==> config.mk <==
export PLATFORM = asap7
export DESIGN_NAME = guess_collector
export DESIGN_NICKNAME = d
export VERILOG_FILES = /design/src/rtl/guess_collector.sv
export SDC_FILE = /design/constraint.sdc
export NUM_CORES = 1
export LEC_CHECK = 0
export BUFFER_PORTS_ARGS = -buffer_cell BUFx2_ASAP7_75t_R
export CAP_MARGIN = 20
export CORE_MARGIN = 1.5
export CORE_UTILIZATION = 42
export CORNER = WC
export DETAILED_ROUTE_END_ITERATION = 6
export PLACE_DENSITY_LB_ADDON = 0.25
export SETUP_SLACK_MARGIN = 40.0
export SYNTH_ARGS = -nofsm -noshare
export SYNTH_HDL_FRONTEND = slang
export SYNTH_SLANG_ARGS = --single-unit
==> constraint.sdc <==
# times in ps, capacitances in fF
create_clock -name Clock -period 780 [get_ports Clock]
set_clock_uncertainty 15 [all_clocks]
set_input_delay 78 -clock Clock [delete_from_list [all_inputs] [get_ports Clock]]
set_output_delay 78 -clock Clock [all_outputs]
set_load 1 [all_outputs]
==> src/rtl/guess_collector.sv <==
// guess_collector: collects one guess per player for a 16-player round,
// latches the round target, and presents all numbers in parallel until the
// consumer acknowledges. A round closes when every player has submitted or
// when TIMEOUT cycles have been spent collecting.
module guess_collector #(
  parameter int               WIDTH   = 32,
  parameter int               TIMEOUT = 64,
  parameter logic [WIDTH-1:0] FILL    = '1
) (
  input  logic             Clock,
  input  logic             Reset,
  input  logic             Target_Valid,
  input  logic [WIDTH-1:0] Target_In,
  input  logic             In_Valid,
  output logic             In_Ready,
  input  logic [3:0]       In_Player,
  input  logic [WIDTH-1:0] In_Num,
  output logic [WIDTH-1:0] Num_1,
  output logic [WIDTH-1:0] Num_2,
  output logic [WIDTH-1:0] Num_3,
  output logic [WIDTH-1:0] Num_4,
  output logic [WIDTH-1:0] Num_5,
  output logic [WIDTH-1:0] Num_6,
  output logic [WIDTH-1:0] Num_7,
  output logic [WIDTH-1:0] Num_8,
  output logic [WIDTH-1:0] Num_9,
  output logic [WIDTH-1:0] Num_10,
  output logic [WIDTH-1:0] Num_11,
  output logic [WIDTH-1:0] Num_12,
  output logic [WIDTH-1:0] Num_13,
  output logic [WIDTH-1:0] Num_14,
  output logic [WIDTH-1:0] Num_15,
  output logic [WIDTH-1:0] Num_16,
  output logic [WIDTH-1:0] Target_Num,
  output logic             Round_Valid,
  input  logic             Round_Ack,
  output logic [15:0]      Submitted_Mask,
  output logic             Dup_Error,
  output logic             Timed_Out,
  output logic [7:0]       Round_Count
);

  localparam int             TW   = (TIMEOUT > 2) ? $clog2(TIMEOUT) : 1;
  localparam logic [TW-1:0]  TMAX = TW'(TIMEOUT - 1);

  typedef enum logic [1:0] {
    S_IDLE    = 2'd0,
    S_COLLECT = 2'd1,
    S_PRESENT = 2'd2
  } state_t;

  state_t           r_state;
  state_t           w_state_next;
  logic [WIDTH-1:0] r_num [16];
  logic [WIDTH-1:0] r_target;
  logic [15:0]      r_mask;
  logic [TW-1:0]    r_timer;
  logic [7:0]       r_count;
  logic             r_in_ready;
  logic             r_round_valid;
  logic             r_dup;
  logic             r_timed_out;

  logic             w_fire;
  logic             w_new;
  logic             w_dup;
  logic [15:0]      w_mask_next;
  logic             w_full;
  logic             w_tmo;

  // Handshake decode and round-closing conditions for the current cycle.
  always_comb begin
    // NOTE: every combinational output gets a default first so no path leaves it unassigned, which would infer a latch.
    w_fire      = 1'b0;
    w_new       = 1'b0;
    w_dup       = 1'b0;
    w_mask_next = r_mask;
    w_full      = 1'b0;
    w_tmo       = 1'b0;
    if (r_state == S_COLLECT) begin
      w_fire      = In_Valid;
      w_new       = w_fire & ~r_mask[In_Player];
      w_dup       = w_fire &  r_mask[In_Player];
      w_mask_next = r_mask | (w_new ? (16'd1 << In_Player) : 16'd0);
      w_full      = &w_mask_next;
      w_tmo       = (r_timer == TMAX);
    end
  end

  // Next-state selection; mask-full takes priority over timeout.
  always_comb begin
    w_state_next = r_state;
    case (r_state)
      S_IDLE:    if (Target_Valid)     w_state_next = S_COLLECT;
      S_COLLECT: if (w_full || w_tmo)  w_state_next = S_PRESENT;
      S_PRESENT: if (Round_Ack)        w_state_next = S_IDLE;
      default:                         w_state_next = S_IDLE;
    endcase
  end

  // State register.
  always_ff @(posedge Clock) begin
    // NOTE: sequential state uses non-blocking assignments so every register samples pre-edge values.
    if (Reset) r_state <= S_IDLE;
    else       r_state <= w_state_next;
  end

  // Round datapath: slots, target, mask, timer, status flags and counter.
  always_ff @(posedge Clock) begin
    if (Reset) begin
      // NOTE: the slot array is cleared on reset because the consumer sees it directly on Num_* outputs.
      for (int i = 0; i < 16; i++) r_num[i] <= '0;
      r_target      <= '0;
      r_mask        <= '0;
      r_timer       <= '0;
      r_count       <= '0;
      r_in_ready    <= 1'b0;
      r_round_valid <= 1'b0;
      r_dup         <= 1'b0;
      r_timed_out   <= 1'b0;
    end else begin
      r_in_ready    <= (w_state_next == S_COLLECT);
      r_round_valid <= (w_state_next == S_PRESENT);
      r_dup         <= w_dup;
      case (r_state)
        S_IDLE: begin
          if (Target_Valid) begin
            r_target    <= Target_In;
            for (int i = 0; i < 16; i++) r_num[i] <= FILL;
            r_mask      <= '0;
            r_timer     <= '0;
            r_timed_out <= 1'b0;
          end
        end
        S_COLLECT: begin
          r_timer <= r_timer + 1'b1;
          r_mask  <= w_mask_next;
          if (w_new) r_num[In_Player] <= In_Num;
          if (!w_full && w_tmo) r_timed_out <= 1'b1;
        end
        S_PRESENT: begin
          if (Round_Ack) r_count <= r_count + 1'b1;
        end
        default: ;
      endcase
    end
  end

  assign In_Ready       = r_in_ready;
  assign Round_Valid    = r_round_valid;
  assign Dup_Error      = r_dup;
  assign Timed_Out      = r_timed_out;
  assign Submitted_Mask = r_mask;
  assign Round_Count    = r_count;
  assign Target_Num     = r_target;
  assign Num_1  = r_num[0];
  assign Num_2  = r_num[1];
  assign Num_3  = r_num[2];
  assign Num_4  = r_num[3];
  assign Num_5  = r_num[4];
  assign Num_6  = r_num[5];
  assign Num_7  = r_num[6];
  assign Num_8  = r_num[7];
  assign Num_9  = r_num[8];
  assign Num_10 = r_num[9];
  assign Num_11 = r_num[10];
  assign Num_12 = r_num[11];
  assign Num_13 = r_num[12];
  assign Num_14 = r_num[13];
  assign Num_15 = r_num[14];
  assign Num_16 = r_num[15];

endmodule

# --- Word level (Yosys, flattened, before mapping) ---
# Memory sizes are Yosys's and may differ from the RTL's.
# Cells that the tools add are included.
word_totals:
  output_inout_bits: 572
  ram_bits: 512
  elab_cells: 100
  memories: 1
  register_bits: 68
memory_table:
  columns: ["name", "depth", "width", "rd", "rd_clocked_by_memory_dff", "wr", "line", "source"]
  rows:
  - ["r_num", 16, 32, 16, 0, 16, "54", "logic [WIDTH-1:0] r_num [16];"]
op_classes:
  n_reduce_logical: 12
  n_bitwise: 21
  eq_ne: 7
  mux: 46
  n_lt_le_gt_ge: 1
  add_sub_neg: 2
  shift: 1
ops:
  columns: ["operator", "count"]
  rows:
  - ["$mux 32", 17]
  - ["$mux 16", 2]
  - ["$pmux 16 s2", 1]
  - ["$reduce_or 32->1", 1]
  - ["$mux 1", 17]
  - ["$or 1x1->1", 16]
  - ["$or 16x16->16", 1]
  - ["$reduce_and 16->1", 1]
  - ["$shl 1x4->16 const A", 1]
  - ["$pmux 6 s2", 1]
  - ["$add 8x1->8 const B", 1]
  - ["$add 6x1->6 const B", 1]
  - ["$eq 6x6->1 const B", 1]
  - ["$mux 2", 3]
  - ["$mux 6", 1]
  - ["$pmux 2 s3", 1]
  - ["$reduce_and 2->1", 3]
  - ["$lt 4x5->1 const B", 1]
  - ["$bmux 1 s4", 1]
  - ["$eq 2x1->1 const B", 2]
  - ["$eq 2x2->1 const B", 2]
  - ["$mux 4", 1]
  - ["$reduce_and 3->1", 1]
  - ["$and 1x1->1", 2]
  - ["other kinds (10)", 11]

# --- Logic depth before layout (Yosys ltp) ---
# Gate-level depths: netlist of the first run.
logic_depth:
  word_depth: 12
  mapped_depth: 11
  depth_no_buf: 8

# --- Worst setup path before layout of the first run ---
# OpenSTA, ideal clock, no wires.
synth_timing:
  path_kind: "input to register"
  startpoint: "in In_Player[1]"
  endpoint: "reg r_state[0]"
  path_buffers: 2
  stages: 9
  arrival_ps: 551.8
  required_time_ps: 755.9
  slack_ps: 204.1
  path_cell_list: "BUFx6f BUFx12f OA211x2 OR5x1 OA22x2 AO21x1 OR5x1 OA211x2 OR2x2"
synth_via:
  elab_chain_cells: 11
  word_cells_on_any_way: 12
  cone_classes: "shift (1); mux (6); bitwise (3); reduce/logical (2)"
synth_rtl:
  columns: ["element", "line", "source"]
  rows:
  - ["start: declaration", "16", "input logic [3:0] In_Player,"]
  - ["$bmux 1 s4", "82", "w_new = w_fire & ~r_mask[In_Player];"]
  - ["$mux 1 (not written as such)", "82", null]
  - ["$not 1->1", "82", null]
  - ["$and 1x1->1", "82", null]
  - ["$mux 16 *", "84", "w_mask_next = r_mask | (w_new ? (16'd1 << In_Player) : 16'd0);"]
  - ["$or 16x16->16 *", "84", null]
  - ["$reduce_and 16->1 *", "85", "w_full = &w_mask_next;"]
  - ["$mux 1 *", "80", "if (r_state == S_COLLECT) begin"]
  - ["$logic_or 1x1->1 *", "95", "S_COLLECT: if (w_full || w_tmo) w_state_next = S_PRESENT;"]
  - ["$mux 2 *", "95", null]
  - ["$pmux 2 s3 *", "93", "case (r_state)"]
  - ["end signal: assignment", "105", "else r_state <= w_state_next;"]
  - ["end: declaration", "52", "state_t r_state;"]
# Mark *: on every way between the ends. The rest lies on a longest branch, timed or not. The select of a mux whose other input is x is not followed.
# A chain may end at the register's enable or synchronous reset.

==> flow_summary.json, run 1 <==
{
  "syn-num-nets": 3331,
  "finalPower_mw": 1.684,
  "grt_max_degree": 160,
  "grt_pass1_vias": 25599,
  "path_buf_inv": 2,
  "clk_latency_ps": 133,
  "final_area_um2": 434.1,
  "status": "finished, final reports clean",
  "gp_congestion": 0.5721,
  "clk_path_buf_depth": 3,
  "synth_seq_cells": 578,
  "wl_per_cell_um": 3.138,
  "synth_top_cell_area_share_pct": 44.58,
  "seq_area_frac_synth_pct": 44.58,
  "cts_max_level": 2,
  "overflow": 0,
  "crit_family": "simple AND/OR/NAND/NOR gates",
  "areaGrowthSynthToFinish_pct": 14.82,
  "start_util_pct": 42.48,
  "ir_worst_vdd_v": 0.001765,
  "utilization_pct": 48.77,
  "grt_pass1_wl_mm": 17.41,
  "m4WireLength_mm": 1.758,
  "setup_viol": 0,
  "dieArea_mm2": 0.001089,
  "synthArstFlopShare_pct": 0,
  "post_cts.repair.setup_buffers": 0,
  "route.antenna.remaining_nets": 0,
  "wirelength_m2_mm": 4.723,
  "post-dp-hpwl_mm": 8.332,
  "io-pin-count": 645,
  "cp_slowest_stage_delay_ps": 130,
  "dr.first_iter.drc_count": 1099,
  "placed_area_um2": 414.6,
  "cts_tree": "done",
  "dr.pass1.iters": 4,
  "drive_above_1_share_pct": 30.93,
  "cts_sinks": 578,
  "finalWirelength_mm": 12.69,
  "min_period_ps": 647.4,
  "crit_chain": "INVx1 > OR3x1 > OR3x1 > OR3x1 > BUFx2 > AND3x1 > OR3x1",
  "synth_ff_type": "DFFHQNx1",
  "synth_cell_types": 26,
  "path_class": "flop to flop",
  "cpMostUsedCell": "OR3x1",
  "slew_violations": 0,
  "synth_area_um2": 378.1,
  "worst_slew_pin_slew_ps": 317.2,
  "cp-end-kind": "flop",
  "synth_top_cell_by_area": "DFFHQNx1",
  "cp_slowest_cell": "DFFHQNx1",
  "drc": 0,
  "crit_arrival_ps": 749,
  "synth.most_common_cell": "INVx1",
  "via_per_inst": 7.755,
  "die_h_um": 33.00,
  "port_buffers": 644,
  "die_w_um": 33.00,
  "rsz0062_at_grt": "no",
  "rows": 110,
  "placeableCoreArea_um2": 890.1,
  "synth_area_leaders": "DFFHQNx1 (45%), OR3x1 (9.5%), INVx1 (9.0%)",
  "required_ps": 881,
  "ys_warn_count": 1,
  "critPathMaxFanout": 13,
  "start_kind": "flop",
  "slew_headroom_pct": 0.8711,
  "fmax_mhz": 1545,
  "clk_pin_slew_worst_paths_ps": 24,
  "synthCells": 3258,
  "netlist_top_cells_count": "INVx1 (778), DFFHQNx1 (578), OR3x1 (410)",
  "avgSynthCellArea_um2": 0.1160,
  "cts_hold_buffers": 69,
  "hold_class": "input port to flop",
  "track_usage_pct": 13.23,
  "drv_cap": 0,
  "leakagePower_nw": 5532,
  "power.density_mw_per_mm2": 3878,
  "cts-root-buf": "BUFx8",
  "m3_length_mm": 5.767,
  "final_nets": 3814,
  "numCtsBuffers": 35,
  "vias": 31344,
  "cts_resized": 0,
  "num_antenna_cells": 0,
  "hold_viol_final": 0,
  "tns_ps": 0,
  "final.period_utilization_pct": 82.99
}
-- cell families (layout without fill, tap and decap cells) --
logic type      after synthesis  count (layout)  synth area share [%]
buf+inv                    1098            1606                 15.24
compound gates              630             630                 18.02
flops                       578             578                 44.58
xor+xnor                      2               2               0.08484
simple gates                950             950                 22.08
-- path summary, 6_finish.rpt --
path	endpoint	slack, ps	depth (start not counted)	start
setup / recovery	r_num[7][27]	133	7	r_state[1]
hold / removal	r_timer[3]	9	4	Reset
setup reg to reg	r_num[7][27]	133	7	r_state[1]
hold reg to reg	Submitted_Mask[4]	62	1	Submitted_Mask[4]
-- sequential cells by signal, summed over array words and instances (netlist names) --
| signal | flops |
|---|---|
| Dup_Error | 1 |
| Round_Count | 8 |
| Submitted_Mask | 16 |
| Target_Num | 32 |
| Timed_Out | 1 |
| r_num | 512 |
| r_state | 2 |
| r_timer | 6 |
-- report_power, final --
| part | switching [mW] | internal [mW] |
|---|---|---|
| Clock | 0.247 | 0.288 |
| Combinational | 0.170 | 0.156 |
| Sequential | 0.0313 | 0.785 |
| Total | 0.448 | 1.23 |
-- per-layer routing --
| layer | up-vias | part of all wire (%) | global-route usage [%] |
|---|---|---|---|
| M1 | 11465 | - | - |
| M2 | 16904 | 37 | 31.46 |
| M3 | 2528 | 45 | 25.07 |
| M4 | 441 | 14 | 5.826 |
| M5 | 6 | 3.4 | 2.489 |
| M6 | 0 | 0.024 | 0 |
| M7 | - | 0 | 0 |
-- cell usage in the layout (no fill, tap or decap), types with 4 or more instances in the layout --
cell type / instances
BUFx8: 5
BUFx4f: 8
NAND2x1: 33
DFFHQNx1: 578
AO32x1: 103
BUFx10: 4
OR3x1: 410
AND5x1: 6
OAI21x1: 102
BUFx2: 749
AO21x1: 203
INVx1: 776
OR4x1: 4
NOR2x1: 40
BUFx6f: 10
BUFx16f: 32
OR5x1: 4
OA21x2: 6
AO22x1: 32
BUFx3: 7
AND3x1: 300
AOI21x1: 6
AND2x2: 14
BUFx5: 9
OA211x2: 172
OR2x2: 137
-- through the flow --
stage	setup slack (ps)	std cells	hold WS [ps]
2_1_floorplan	204.1	3258	59.98
3_3_place_gp	84.08	3911	61.85
3_5_place_dp	85.74	3911	62.62
4_1_cts	136.8	4042	1.565
5_1_grt	111.9	4042	1.879
6_report	132.6	4042	8.703
-- worst reg2reg max path, stage by stage (launching register included) --
cell and delay [ps]:
DFFHQNx1 130, INVx1 49, OR3x1 72, OR3x1 71, OR3x1 123, BUFx2 89
AND3x1 37, OR3x1 47
-- cell type report --
class	instances	area (um^2)
Tap cell	276	8.048
Timing Repair Buffer	766	57.07
Fill cell	4771	456.0
Inverter	778	34.07
Multi-Input combinational cell	1582	151.9
Clock inverter	3	0.4957
Sequential cell	578	168.5
Clock buffer	59	13.98
No activity file was read; power rests on OpenSTA's default activity.
==> inputs of run 2 (changes only) <==
==> constraint.sdc (replaced) <==
# times in ps, capacitances in fF
create_clock -name Clock -period 590 [get_ports Clock]
set_clock_uncertainty 15 [all_clocks]
set_input_delay 59 -clock Clock [delete_from_list [all_inputs] [get_ports Clock]]
set_output_delay 59 -clock Clock [all_outputs]
set_load 1 [all_outputs]
==> run 2 against run 1 <==
Compared with the run above:
- non-clock buffer count up 102
- sequential cell count is the same
- setup slack got worse by 100 ps
- critical path type unchanged
- power is 36% higher
- design area increased by 3.0%
- sequential power is 32% higher
- clock power is 45% higher
- combinational power is 33% higher
==> flow_summary.json, run 2 (synthesis results as in run 1) <==
{
  "status": "finished, final reports clean",
  "placed_cells": 3969,
  "clk_pin_slew_worst_paths_ps": 25,
  "final_nets": 3916,
  "utilization_pct": 50.23,
  "clk_path_buf_depth": 3,
  "leakagePower_nw": 5896,
  "dr.pass1.iters": 5,
  "finalWirelength_mm": 12.79,
  "min_period_ps": 559.4,
  "route.antenna.remaining_nets": 0,
  "cpMostUsedCell": "BUFx6f",
  "cts_sinks": 578,
  "start_kind": "flop",
  "dr.first_iter.drc_count": 1065,
  "seq_area_um2": 168.5,
  "drv_cap": 0,
  "slew_headroom_pct": 17.62,
  "layout_commonest_cell": "BUFx2",
  "rsz0062_at_grt": "yes",
  "cts_max_level": 2,
  "hold_class": "input port to flop",
  "num_antenna_cells": 0,
  "die_w_um": 33.00,
  "ir_worst_vdd_v": 0.002523,
  "gp_congestion": 0.5853,
  "rows": 110,
  "clk_latency_ps": 133,
  "multi_input_area_um2": 152.1,
  "numCtsBuffers": 35,
  "power.density_mw_per_mm2": 5138,
  "placeableCoreArea_um2": 890.1,
  "cts_tree": "done",
  "slew_violations": 0,
  "nFillCells": 4747,
  "final.period_utilization_pct": 94.81,
  "final_cell_count_no_fill": 4145,
  "grt_max_degree": 112,
  "top_register": "r_num",
  "track_usage_pct": 13.39,
  "fmax_mhz": 1788,
  "wl_per_cell_um": 3.086,
  "die_h_um": 33.00,
  "cp_slowest_stage_delay_ps": 99,
  "vias": 31820,
  "worst_slew_pin_slew_ps": 263.6,
  "overflow": 0,
  "grt_pass1_wl_mm": 17.64,
  "crit_chain": "BUFx2 > AND3x1 > OR2x2 > BUFx6f > BUFx6f > OAI21x1 > AO21x1",
  "required_ps": 696,
  "cp-end-kind": "flop",
  "layout_common_cells": "BUFx2 (786), INVx1 (774), DFFHQNx1 (578)",
  "drive_above_1_share_pct": 32.95,
  "path_class": "flop to flop",
  "cp_slowest_cell": "DFFHQNx1",
  "setup_viol": 0,
  "critPathMaxFanout": 41,
  "via_per_inst": 7.677,
  "port_buffers": 644,
  "cts-root-buf": "BUFx8",
  "post-dp-hpwl_mm": 8.625,
  "areaGrowthSynthToFinish_pct": 18.26,
  "largest_register_ffs": 512,
  "hold_viol_final": 0,
  "io-pin-count": 645,
  "crit_arrival_ps": 666,
  "drc": 0,
  "grt_pass1_vias": 26503,
  "finalPower_mw": 2.297,
  "dieArea_mm2": 0.001089,
  "start_util_pct": 42.48
}
==> run 2: changes by cell type in the layout (fill, tap and decap cells not counted), moves of 4 or more <==
| cell | before | now |
|---|---|---|
| BUFx10 | 4 | 9 |
| BUFx6f | 10 | 42 |
| BUFx5 | 9 | 15 |
| BUFx2 | 749 | 786 |
| BUFx24 | 1 | 5 |
| BUFx3 | 7 | 23 |
==> run 2: per-stage QoR <==
step | hold WS, ps | TNS (ps) | setup WS, ps | area [um^2]
global route | 6.569 | 0 | 22.54 | 447.1
finish | 13.19 | 0 | 30.61 | 447.1
global placement | 61.68 | 0 | 4.923 | 421.4
detailed placement | 63.15 | -136.8 | -6.010 | 421.4
floorplan | 57.67 | 0 | 39.61 | 378.1
CTS | 0.6276 | 0 | 37.09 | 445.9
==> run 2: layer usage <==
metal / track usage (%) / part of all wire (%) / wire [um] / vias up
M1: - / - / - / 11670
M2: 31.02 / 35 / 4538 / 17069
M3: 26.21 / 46 / 5901 / 2627
M4: 5.749 / 15 / 1925 / 448
M5: 2.427 / 3.3 / 424 / 4
M6: 0 / 0 / 0 / 2
M7: 0 / 0 / 0 / -
==> run 2: cell type report <==
class                      instances  area share (%)
sequential                       578           37.69
inverter                         778           7.627
clock inverter                     6          0.2315
tap                              276           1.800
multi-input combinational       1582           34.02
clock buffer                      57           3.469
timing repair buffer             868           15.16
==> run 2: worst max-delay path: cells and delay by family (launching register included) <==
family / cells / cell delay (ps)
and+or+nand+nor: 2 / 124
AOI/OAI and AO/OA: 2 / 64
DFF: 1 / 99
buffers and inverters: 3 / 186
==> run 2: worst paths after layout <==
kind	from	endpoint	slack (ps)	cells past startpoint
max	r_state[1]	r_num[6][13]	31	7
min	Reset	r_timer[2]	13	4
max reg2reg	r_state[1]	r_num[6][13]	31	7
min reg2reg	Submitted_Mask[4]	Submitted_Mask[4]	63	1
==> run 2: power breakdown <==
part	leakage (nW)	internal, mW	switching, mW	total, mW
registers	1640	1.04	0.0412	1.08
clock network	343	0.437	0.340	0.778
logic	3910	0.207	0.228	0.439
==> run 2: what timing repair did <==
| item | 4_1_cts | 5_1_grt |
|---|---|---|
| endpoints found under the hold margin | 41 | 2 |
| setup endpoints to repair | 86 | 271 |
| gates resized for setup | 5 | 26 |
| setup buffers | 2 | 2 |
| pin swaps | 2 | 11 |
| hold buffers | 104 | 2 |
| cloned | 0 | 3 |
